<file path="config.mk">
export PLATFORM = ihp-sg13g2
export DESIGN_NAME = ram_arbiter_flat
export DESIGN_NICKNAME = d
export VERILOG_FILES = /design/src/rtl/ram_pkg.sv /design/src/rtl/ram_arbiter_if.sv /design/src/rtl/rr_select2.sv /design/src/rtl/ram_arbiter.sv /design/src/flat_wrapper.sv
export SDC_FILE = /design/constraint.sdc
export NUM_CORES = 1
export LEC_CHECK = 0
export BUFFER_PORTS_ARGS = -buffer_cell sg13g2_buf_4
export CORE_MARGIN = 20
export CORE_UTILIZATION = 43
export DETAILED_ROUTE_END_ITERATION = 16
export GPL_TIMING_DRIVEN = 1
export MAX_ROUTING_LAYER = Metal4
export PLACE_DENSITY = 0.77
export SLEW_MARGIN = 10
export SYNTH_ARGS = -nofsm -noshare
export SYNTH_HDL_FRONTEND = slang
export SYNTH_SLANG_ARGS = --single-unit
</file>
<file path="constraint.sdc">
create_clock -name clk -period 0.95 [get_ports clk]
set_clock_uncertainty 0.05 [all_clocks]
set_input_delay 0.095 -clock clk [delete_from_list [all_inputs] [get_ports clk]]
set_output_delay 0.095 -clock clk [all_outputs]
set_load 0.01 [all_outputs]
</file>
<file path="src/rtl/ram_pkg.sv">
`default_nettype none
// ram_pkg: state encoding, direction codes and default geometry shared by the RAM arbiter slice.
package ram_pkg;

  typedef enum logic [1:0] {
    ST_IDLE   = 2'd0,
    ST_SETUP  = 2'd1,
    ST_ACCESS = 2'd2,
    ST_DONE   = 2'd3
  } state_t;

  localparam logic RW_READ  = 1'b1;
  localparam logic RW_WRITE = 1'b0;

  localparam int RAM_ADDR_W = 8;
  localparam int RAM_DATA_W = 8;

endpackage
`default_nettype wire

</file>
<file path="src/rtl/ram_arbiter_if.sv">
`default_nettype none
// ram_arbiter_if: two-requester bus plus the RAM-side port of the arbiter.
interface ram_arbiter_if
  import ram_pkg::*;
#(
  parameter int ADDR_W = RAM_ADDR_W,
  parameter int DATA_W = RAM_DATA_W
);
  logic              req0;
  logic              rw0;
  logic [ADDR_W-1:0] addr0;
  logic [DATA_W-1:0] wdata0;
  logic              ack0;
  logic              req1;
  logic              rw1;
  logic [ADDR_W-1:0] addr1;
  logic [DATA_W-1:0] wdata1;
  logic              ack1;
  logic [DATA_W-1:0] rdata;
  logic              busy;
  logic              ram_cs;
  logic              ram_rw;
  logic [ADDR_W-1:0] ram_addr;
  logic [DATA_W-1:0] ram_wdata;
  logic [DATA_W-1:0] ram_rdata;

  modport slave (
    input  req0, rw0, addr0, wdata0, req1, rw1, addr1, wdata1, ram_rdata,
    output ack0, ack1, rdata, busy, ram_cs, ram_rw, ram_addr, ram_wdata
  );

  modport master (
    output req0, rw0, addr0, wdata0, req1, rw1, addr1, wdata1, ram_rdata,
    input  ack0, ack1, rdata, busy, ram_cs, ram_rw, ram_addr, ram_wdata
  );
endinterface
`default_nettype wire

</file>
<file path="src/rtl/rr_select2.sv">
`default_nettype none
// rr_select2: combinational two-way round-robin pick; rr_ptr breaks ties only.
module rr_select2 (
  input  logic req0,
  input  logic req1,
  input  logic rr_ptr,
  output logic grant_valid,
  output logic grant_id
);
  always_comb begin
    grant_valid = req0 | req1;
    grant_id    = (req0 & req1) ? rr_ptr : req1;
  end
endmodule
`default_nettype wire

</file>
<file path="src/rtl/ram_arbiter.sv">
`default_nettype none
// ram_arbiter: round-robin arbiter that sequences two requesters onto a level-sensitive RAM.
module ram_arbiter
  import ram_pkg::*;
#(
  parameter int ADDR_W        = RAM_ADDR_W,
  parameter int DATA_W        = RAM_DATA_W,
  parameter int ACCESS_CYCLES = 1
) (
  input  logic         clk,
  input  logic         rst_n,
  ram_arbiter_if.slave bus
);
  localparam logic [3:0] CNT_INIT = 4'(ACCESS_CYCLES - 1);

  state_t            state_q, state_d;
  logic              rr_q, rr_d;
  logic              gid_q, gid_d;
  logic [3:0]        cnt_q, cnt_d;
  logic              cs_q, cs_d;
  logic              rw_q, rw_d;
  logic [ADDR_W-1:0] addr_q, addr_d;
  logic [DATA_W-1:0] wdata_q, wdata_d;
  logic [DATA_W-1:0] rdata_q, rdata_d;
  logic              ack0_q, ack0_d;
  logic              ack1_q, ack1_d;
  logic              busy_q, busy_d;
  logic              grant_valid;
  logic              grant_id;

  rr_select2 u_sel (
    .req0        (bus.req0),
    .req1        (bus.req1),
    .rr_ptr      (rr_q),
    .grant_valid (grant_valid),
    .grant_id    (grant_id)
  );

  always_ff @(posedge clk or negedge rst_n) begin
    if (!rst_n) begin
      state_q <= ST_IDLE;
      rr_q    <= 1'b0;
      gid_q   <= 1'b0;
      cnt_q   <= '0;
      cs_q    <= 1'b0;
      rw_q    <= RW_READ;
      addr_q  <= '0;
      wdata_q <= '0;
      rdata_q <= '0;
      ack0_q  <= 1'b0;
      ack1_q  <= 1'b0;
      busy_q  <= 1'b0;
    end else begin
      state_q <= state_d;
      rr_q    <= rr_d;
      gid_q   <= gid_d;
      cnt_q   <= cnt_d;
      cs_q    <= cs_d;
      rw_q    <= rw_d;
      addr_q  <= addr_d;
      wdata_q <= wdata_d;
      rdata_q <= rdata_d;
      ack0_q  <= ack0_d;
      ack1_q  <= ack1_d;
      busy_q  <= busy_d;
    end
  end

  // Every output is computed one cycle ahead so the registered copy lines up with its state.
  always_comb begin
    state_d = state_q;
    rr_d    = rr_q;
    gid_d   = gid_q;
    cnt_d   = cnt_q;
    cs_d    = cs_q;
    rw_d    = rw_q;
    addr_d  = addr_q;
    wdata_d = wdata_q;
    rdata_d = rdata_q;
    ack0_d  = 1'b0;
    ack1_d  = 1'b0;
    case (state_q)
      ST_IDLE: begin
        if (grant_valid) begin
          rw_d    = grant_id ? bus.rw1    : bus.rw0;
          addr_d  = grant_id ? bus.addr1  : bus.addr0;
          wdata_d = grant_id ? bus.wdata1 : bus.wdata0;
          gid_d   = grant_id;
          rr_d    = ~grant_id;
          state_d = ST_SETUP;
        end
      end
      ST_SETUP: begin
        cnt_d   = CNT_INIT;
        cs_d    = 1'b1;
        state_d = ST_ACCESS;
      end
      ST_ACCESS: begin
        if (cnt_q != 4'd0) begin
          cnt_d = cnt_q - 4'd1;
        end else begin
          if (rw_q == RW_READ) rdata_d = bus.ram_rdata;
          cs_d    = 1'b0;
          ack0_d  = ~gid_q;
          ack1_d  = gid_q;
          state_d = ST_DONE;
        end
      end
      ST_DONE: begin
        // Park on read so a stray chip select can never corrupt memory.
        rw_d    = RW_READ;
        state_d = ST_IDLE;
      end
      default: state_d = ST_IDLE;
    endcase
    busy_d = (state_d != ST_IDLE);
  end

  assign bus.ack0      = ack0_q;
  assign bus.ack1      = ack1_q;
  assign bus.rdata     = rdata_q;
  assign bus.busy      = busy_q;
  assign bus.ram_cs    = cs_q;
  assign bus.ram_rw    = rw_q;
  assign bus.ram_addr  = addr_q;
  assign bus.ram_wdata = wdata_q;

endmodule
`default_nettype wire
</file>
<file path="src/flat_wrapper.sv">
// flat-port wrapper written by rule: the top's interface ports become plain ports
module ram_arbiter_flat import ram_pkg::*;
#(
  parameter int ADDR_W        = RAM_ADDR_W,
  parameter int DATA_W        = RAM_DATA_W,
  parameter int ACCESS_CYCLES = 1
)
  (clk, rst_n, bus_req0, bus_rw0, bus_addr0, bus_wdata0, bus_req1, bus_rw1, bus_addr1, bus_wdata1, bus_ram_rdata, bus_ack0, bus_ack1, bus_rdata, bus_busy, bus_ram_cs, bus_ram_rw, bus_ram_addr, bus_ram_wdata);
  ram_arbiter_if #(.ADDR_W(ADDR_W), .DATA_W(DATA_W)) bus_i ();
  input  logic clk;
  input  logic rst_n;
  input wire logic [$bits(bus_i.req0)-1:0] bus_req0;
  input wire logic [$bits(bus_i.rw0)-1:0] bus_rw0;
  input wire logic [$bits(bus_i.addr0)-1:0] bus_addr0;
  input wire logic [$bits(bus_i.wdata0)-1:0] bus_wdata0;
  input wire logic [$bits(bus_i.req1)-1:0] bus_req1;
  input wire logic [$bits(bus_i.rw1)-1:0] bus_rw1;
  input wire logic [$bits(bus_i.addr1)-1:0] bus_addr1;
  input wire logic [$bits(bus_i.wdata1)-1:0] bus_wdata1;
  input wire logic [$bits(bus_i.ram_rdata)-1:0] bus_ram_rdata;
  output wire logic [$bits(bus_i.ack0)-1:0] bus_ack0;
  output wire logic [$bits(bus_i.ack1)-1:0] bus_ack1;
  output wire logic [$bits(bus_i.rdata)-1:0] bus_rdata;
  output wire logic [$bits(bus_i.busy)-1:0] bus_busy;
  output wire logic [$bits(bus_i.ram_cs)-1:0] bus_ram_cs;
  output wire logic [$bits(bus_i.ram_rw)-1:0] bus_ram_rw;
  output wire logic [$bits(bus_i.ram_addr)-1:0] bus_ram_addr;
  output wire logic [$bits(bus_i.ram_wdata)-1:0] bus_ram_wdata;
  assign bus_i.req0 = bus_req0;
  assign bus_i.rw0 = bus_rw0;
  assign bus_i.addr0 = bus_addr0;
  assign bus_i.wdata0 = bus_wdata0;
  assign bus_i.req1 = bus_req1;
  assign bus_i.rw1 = bus_rw1;
  assign bus_i.addr1 = bus_addr1;
  assign bus_i.wdata1 = bus_wdata1;
  assign bus_i.ram_rdata = bus_ram_rdata;
  assign bus_ack0 = bus_i.ack0;
  assign bus_ack1 = bus_i.ack1;
  assign bus_rdata = bus_i.rdata;
  assign bus_busy = bus_i.busy;
  assign bus_ram_cs = bus_i.ram_cs;
  assign bus_ram_rw = bus_i.ram_rw;
  assign bus_ram_addr = bus_i.ram_addr;
  assign bus_ram_wdata = bus_i.ram_wdata;
  ram_arbiter #(.ADDR_W(ADDR_W), .DATA_W(DATA_W), .ACCESS_CYCLES(ACCESS_CYCLES)) u_core (.clk(clk), .rst_n(rst_n), .bus(bus_i));
endmodule
</file>
==> results of run 1 <==
[synthesized netlist by cell type]
cell type / n / area share [%]
or2_2: 2 / 0.76
buf_8: 1 / 0.82
a21o_1: 2 / 0.89
nand2b_1: 4 / 1.3
nor2b_1: 1 / 0.32
o21ai_1: 21 / 6.7
nor3_2: 1 / 0.57
mux2_1: 8 / 5.1
nand2_2: 1 / 0.38
a21oi_1: 1 / 0.32
dfrbpq_1: 37 / 63
and3_1: 2 / 0.89
a221oi_1: 1 / 0.51
and2_1: 3 / 0.95
a22oi_1: 17 / 6.4
nor3_1: 4 / 1.3
or3_1: 1 / 0.44
nand2_1: 7 / 1.8
inv_1: 19 / 3.6
nor2_1: 2 / 0.51
buf_2: 5 / 1.6
nand3_1: 5 / 1.6
[state kept, by name, indices dropped and copies added (netlist names)]
signal / cells
u_core.bus.ack1: 1
u_core.bus.ram_cs: 1
u_core.bus.ram_rw: 1
u_core.cnt_q: 4
u_core.rr_q: 1
u_core.state_q: 2
u_core.bus.rdata: 8
u_core.bus.busy: 1
u_core.bus.ack0: 1
u_core.bus.ram_wdata: 8
u_core.gid_q: 1
u_core.bus.ram_addr: 8
[per-stage QoR]
stage / utilization (%) / setup TNS, ns
floorplan: - / -0.190
global placement: 66.2 / -0.0429
detailed placement: 66.2 / -1.13
CTS: 72.8 / 0
global route: 75.6 / -0.298
finish: 75.6 / -0.00273
[final timing paths]
check	slack, ns	from	to	cells after the start
setup / recovery	-0.003	u_core.state_q[0]	u_core.bus.rdata[3]	5
min in group asynchronous	0.03	rst_n	u_core.rr_q	1
hold / removal	0.008	bus_addr0[7]	u_core.bus.ram_addr[7]	3
hold reg to reg	0.22	u_core.gid_q	u_core.bus.ack0	1
setup reg to reg	-0.003	u_core.state_q[0]	u_core.bus.rdata[3]	5
max in group asynchronous	0.52	rst_n	u_core.bus.ram_addr[1]	3
[kinds of logic (layout without fill, tap and decap cells)]
kind of cell,Yosys count,in the layout,synth area share [%]
AO/OA/AOI/OAI,42,42,14.8
buffers and inverters,25,159,6.03
flip-flops,37,37,63.4
multiplexers,8,8,5.07
AND/OR/NAND/NOR,33,33,10.7
[power groups by stage]
stage               clock, mW  combinational [mW]  sequential (mW)
floorplan                   0               0.808             3.37
global placement            0                1.92             3.29
detailed placement          0                1.98             3.32
CTS                     0.776                2.09             3.29
global route            0.855                2.33             3.34
finish                  0.758                2.15             3.29
[timing repair]
| action | 4_1_cts | 5_1_grt |
|---|---|---|
| setup buffers | 4 | 3 |
| endpoints found under the setup margin | 26 | 25 |
| hold buffers | 11 | 8 |
| pin swaps | 1 | 10 |
| endpoints found under the hold margin | 11 | 8 |
| gates resized for setup | 4 | 7 |
[area by class of cell]
| class | count | share of cell area, % |
|---|---|---|
| Clock buffer | 12 | 3.29 |
| Multi-Input combinational cell | 83 | 19.0 |
| Inverter | 19 | 2.23 |
| Timing Repair Buffer | 125 | 35.9 |
| Sequential cell | 37 | 39.2 |
| Clock inverter | 3 | 0.352 |
[layer usage]
layer / track usage, % / vias to the layer above / share of wire [%]
Metal1: - / 798 / -
Metal2: 17.5 / 672 / 52
Metal3: 10.9 / 38 / 46
Metal4: 0 / 0 / 2.9
Metal5: - / - / 0
[worst max-delay path, delay by kind of cell, from the launching register on]
family	cells	cell delay [ns]
buffers and inverters	1	0.10
DFF	1	0.20
muxes	1	0.13
and+or+nand+nor	3	0.35
==> flow_metrics.py, run 1 <==
metrics = {
    "detailed_routing": {
        "routedLengthmetal2_um": 3700,
        "routed_wl_um": 7180,
        "viasPerCell": 5.41,
        "wl_per_cell_um": 25.7,
        "dr_wl_metal3_um": 3270,
        "metal4_length_um": 211,
        "drc_errors": 0,
        "drt_iter0_drc": 122,
        "drtAntennaViolNets": 0,
        "vias": 1508,
        "dr.pass1.iters": 4,
    },
    "sta": {
        "min_period_over_period_pct": 100,
        "worst_slew_pin_slew_ns": 0.223,
        "setup_slack_ns": -0.00273,
        "holdWs_ns": 0.00769,
        "maxSlewHeadroom_pct": 91.1,
        "fmax_mhz": 1050,
        "drv_fanout": 0,
        "hold_viol": 0,
        "grt_setup_unrepaired": "true",
        "min_period_ns": 0.953,
        "finalSetupViolCount": 1,
        "slew_viol_final": 0,
    },
    "grt": {
        "track_usage_pct": 9.58,
        "grt_pass1_wl_um": 10800,
        "antenna_found_initial": 0,
        "first_global_vias": 1557,
        "grt_overflow": 0,
        "grt_max_degree": 9,
    },
    "status": {
        "status": "complete, but fails checks",
        "violations": "negative setup slack",
    },
    "pwr": {
        "pwr-share-comb_pct": 34.7,
        "power_mw": 6.20,
        "p_int_mw": 4.70,
        "power_switching_mw": 1.50,
        "switching_share_pct": 24.2,
        "irDropWorstVdd_v": 0.0122,
        "clkPwrFrac_pct": 12.2,
        "p_per_area_nw_per_um2": 1340,
        "seqPwrFrac_pct": 53.1,
        "power.leakage_nw": 142,
    },
    "finish": {
        "fin_nets": 321,
        "final_cell_mix": "buf_4, dfrbpq_1, inv_1, buf_1, o21ai_1",
        "drive_gt1_share_pct": 37.6,
        "area_growth_pct": 62.0,
        "multi_input_area_sq_um": 880,
        "fill_cells": 239,
        "layout_commonest_cell": "buf_4",
        "final_cell_area_sq_um": 4640,
        "stdcell_count": 279,
        "seq_area_sq_um": 1820,
        "antennaDiodeCount": 0,
    },
    "cts": {
        "cts_buffer_depth": 2,
        "clkSinkCount": 37,
        "h-tree-depth": 3,
        "numCtsBuffers": 9,
        "tritoncts": "built",
        "clkTransAtPathRegs_ns": 0.04,
        "clkLatencyLatePin_ns": 0.22,
        "cts-root-buf": "buf_4",
    },
    "critical_path": {
        "critPathMaxStageDelay_ns": 0.20,
        "arrival_ns": 1.01,
        "required_ns": 1.00,
        "cp_cell_sequence": "or3_1, nor3_2, nand2_2, buf_4, mux2_1",
        "crit_type": "reg -> reg",
        "cp_slowest_cell": "dfrbpq_2",
        "cp-end-kind": "flip-flop",
        "cp-start-kind": "flip-flop",
        "path_max_fanout": 4,
    },
    "place": {
        "dpl.cell_count": 238,
        "gp_congestion": 0.751,
        "placedInstanceArea_sq_um": 4060,
        "io_buffers": 74,
        "dp_slack_ns": -0.0659,
        "hpwl_um": 5660,
    },
    "synth": {
        "ys_seq_area_share_pct": 63.4,
        "synth_area_sq_um": 2860,
        "yosys.cell_types.count": 22,
        "avgSynthCellArea_sq_um": 19.7,
        "synth_nets": 191,
        "ys_ff_latch": 37,
        "yosysWarningCount": 1,
        "syn_inst": 145,
    },
    "floorplanning": {
        "taps": 0,
        "row_count": 20,
        "start_util_pct": 46.7,
        "die_y_um": 122,
        "core_sq_um": 6130,
        "die_w_um": 122,
        "die_area_sq_um": 14800,
        "io_pins": 75,
    },
    "run": {
        "maxCapViolations": 0,
    },
    "hold_path": {
        "hp-class": "in -> reg",
    },
}
No activity file was read; power rests on OpenSTA's default activity.
==> run 2: changes to the inputs <==
CORE_UTILIZATION = 48   (was 43)
PLACE_DENSITY = 0.81   (was 0.77)
clock period = 1.06 ns   (was 0.95 ns; I/O delays follow)
==> flow_metrics.py, run 2 (synthesized netlist as in run 1, its figures left out) <==
metrics = {
    "floorplanning": {
        "start_util_pct": 51.9,
        "row_count": 19,
        "die_area_sq_um": 13700,
        "die_y_um": 117,
        "taps": 0,
        "die_w_um": 117,
        "core_sq_um": 5520,
        "io_pins": 75,
    },
    "sta": {
        "setup_slack_ns": 0.0678,
        "fmax_mhz": 1010,
        "drv_fanout": 0,
        "maxSlewHeadroom_pct": 89.9,
        "min_period_over_period_pct": 93.6,
        "finalSetupViolCount": 0,
        "slew_viol_final": 0,
        "worst_slew_pin_slew_ns": 0.254,
        "min_period_ns": 0.992,
        "hold_viol": 0,
    },
    "critical_path": {
        "required_ns": 1.11,
        "rr_startpoint": "u_core.cnt_q[0]",
        "cp-end-kind": "flip-flop",
        "crit_type": "reg -> reg",
        "cp-start-kind": "flip-flop",
        "path_max_fanout": 8,
        "r2r_setup_slack_ns": 0.07,
        "arrival_ns": 1.04,
        "ff2ff_path_depth": 5,
        "worstReg2RegEnd": "u_core.bus.rdata[1]",
    },
    "place": {
        "io_buffers": 74,
        "placedInstanceArea_sq_um": 4020,
        "dp_slack_ns": 0.0120,
        "gp_congestion": 0.769,
        "hpwl_um": 5300,
    },
    "finish": {
        "drive_gt1_share_pct": 37.0,
        "antennaDiodeCount": 0,
        "final_cell_area_sq_um": 4310,
        "fin_nets": 299,
        "final_cell_mix": "buf_4, dfrbpq_1, inv_1",
        "layout_commonest_cell": "buf_4",
        "utilization_pct": 78.1,
        "area_growth_pct": 50.5,
    },
    "cts": {
        "cts_buffer_depth": 2,
        "cts-root-buf": "buf_4",
        "clkTransAtPathRegs_ns": 0.04,
        "h-tree-depth": 3,
        "clkLatencyLatePin_ns": 0.22,
        "tritoncts": "built",
        "numCtsBuffers": 9,
        "clkSinkCount": 37,
    },
    "detailed_routing": {
        "drtAntennaViolNets": 0,
        "drc_errors": 0,
        "wl_per_cell_um": 26.6,
        "routed_wl_um": 6770,
        "vias": 1427,
        "drt_iter0_drc": 67,
        "viasPerCell": 5.62,
        "dr.pass1.iters": 4,
    },
    "grt": {
        "antenna_found_initial": 0,
        "grt_overflow": 0,
        "grt_max_degree": 9,
        "first_global_vias": 1490,
        "track_usage_pct": 9.37,
        "grt_pass1_wl_um": 10000,
    },
    "pwr": {
        "p_per_area_nw_per_um2": 1250,
        "power_mw": 5.38,
        "irDropWorstVdd_v": 0.00912,
        "power.leakage_nw": 119,
    },
    "hold_path": {
        "worstHoldPathCells": 3,
        "min_to": "u_core.bus.ram_addr[2]",
        "hp-class": "in -> reg",
        "min_from": "bus_addr0[2]",
    },
    "run": {
        "maxCapViolations": 0,
    },
    "status": {
        "status": "finished clean",
    },
}
run 2: changes by cell type in the layout (fill, tap and decap cells not counted), moves of 2 or more:
cell / change
buf_2: -5
dfrbpq_1: +3
dfrbpq_2: -3
dlygate4sd3_1: -13
buf_4: -2
buf_1: -5
run 2: timing repair:
| action | in CTS | in global routing |
|---|---|---|
| setup endpoints to repair | 0 | 25 |
| hold buffers | 0 | 6 |
| hold endpoints to repair | 0 | 6 |
| resized for setup | 0 | 3 |
| setup buffers | 0 | 3 |
run 2: worst max path at each step:
stage / slack [ns] / cells after the start / startpoint / endpoint
2_1_floorplan: 0.08 / 4 / u_core.state_q[0] / u_core.bus.rdata[0]
3_3_place_gp: 0.04 / 5 / u_core.state_q[1] / u_core.bus.ram_addr[2]
3_5_place_dp: 0.01 / 5 / u_core.state_q[1] / u_core.bus.ram_wdata[0]
4_1_cts: 0.0009 / 4 / u_core.cnt_q[0] / u_core.bus.rdata[1]
5_1_grt: -0.002 / 5 / u_core.cnt_q[0] / u_core.bus.rdata[1]
6_report: 0.07 / 5 / u_core.cnt_q[0] / u_core.bus.rdata[1]
run 2: where the power goes:
part	total, mW	internal [mW]	switching, mW
sequential	2.94	2.73	0.210
combinational	1.82	1.04	0.781
clock	0.629	0.319	0.310
total	5.38	4.08	1.30
run 2: through the flow:
| stage | setup TNS, ns | instances | hold WS, ns |
|---|---|---|---|
| after floorplan | 0 | 145 | 0.153 |
| after global placement | 0 | 233 | 0.205 |
| after detailed placement | 0 | 233 | 0.207 |
| after CTS | 0 | 245 | 0.00244 |
| after global routing | -0.00221 | 254 | -0.000514 |
| final | 0 | 254 | 0.00864 |
run 2: final cells by class:
class                           count  area (sq um)
Clock buffer                        9           131
Fill cell                         206          1210
Clock inverter                      3          16.3
Inverter                           19           103
Sequential cell                    37          1810
Multi-Input combinational cell     83           880
Timing Repair Buffer              103          1360
run 2: layer usage:
| metal | part of all wire, % | vias up | wire length (um) | GRT usage [%] |
|---|---|---|---|---|
| Metal5 | 0 | - | 0 | - |
| Metal4 | 1.3 | 0 | 89 | 0 |
| Metal3 | 48 | 24 | 3280 | 11.8 |
| Metal2 | 50 | 650 | 3400 | 15.5 |
| Metal1 | - | 753 | - | - |
run 2: worst max-delay path: stages (launching register included):
cell,delay [ns]
dfrbpq_1,0.22
or3_1,0.19
nor3_2,0.10
nand2_2,0.07
buf_8,0.10
mux2_1,0.13
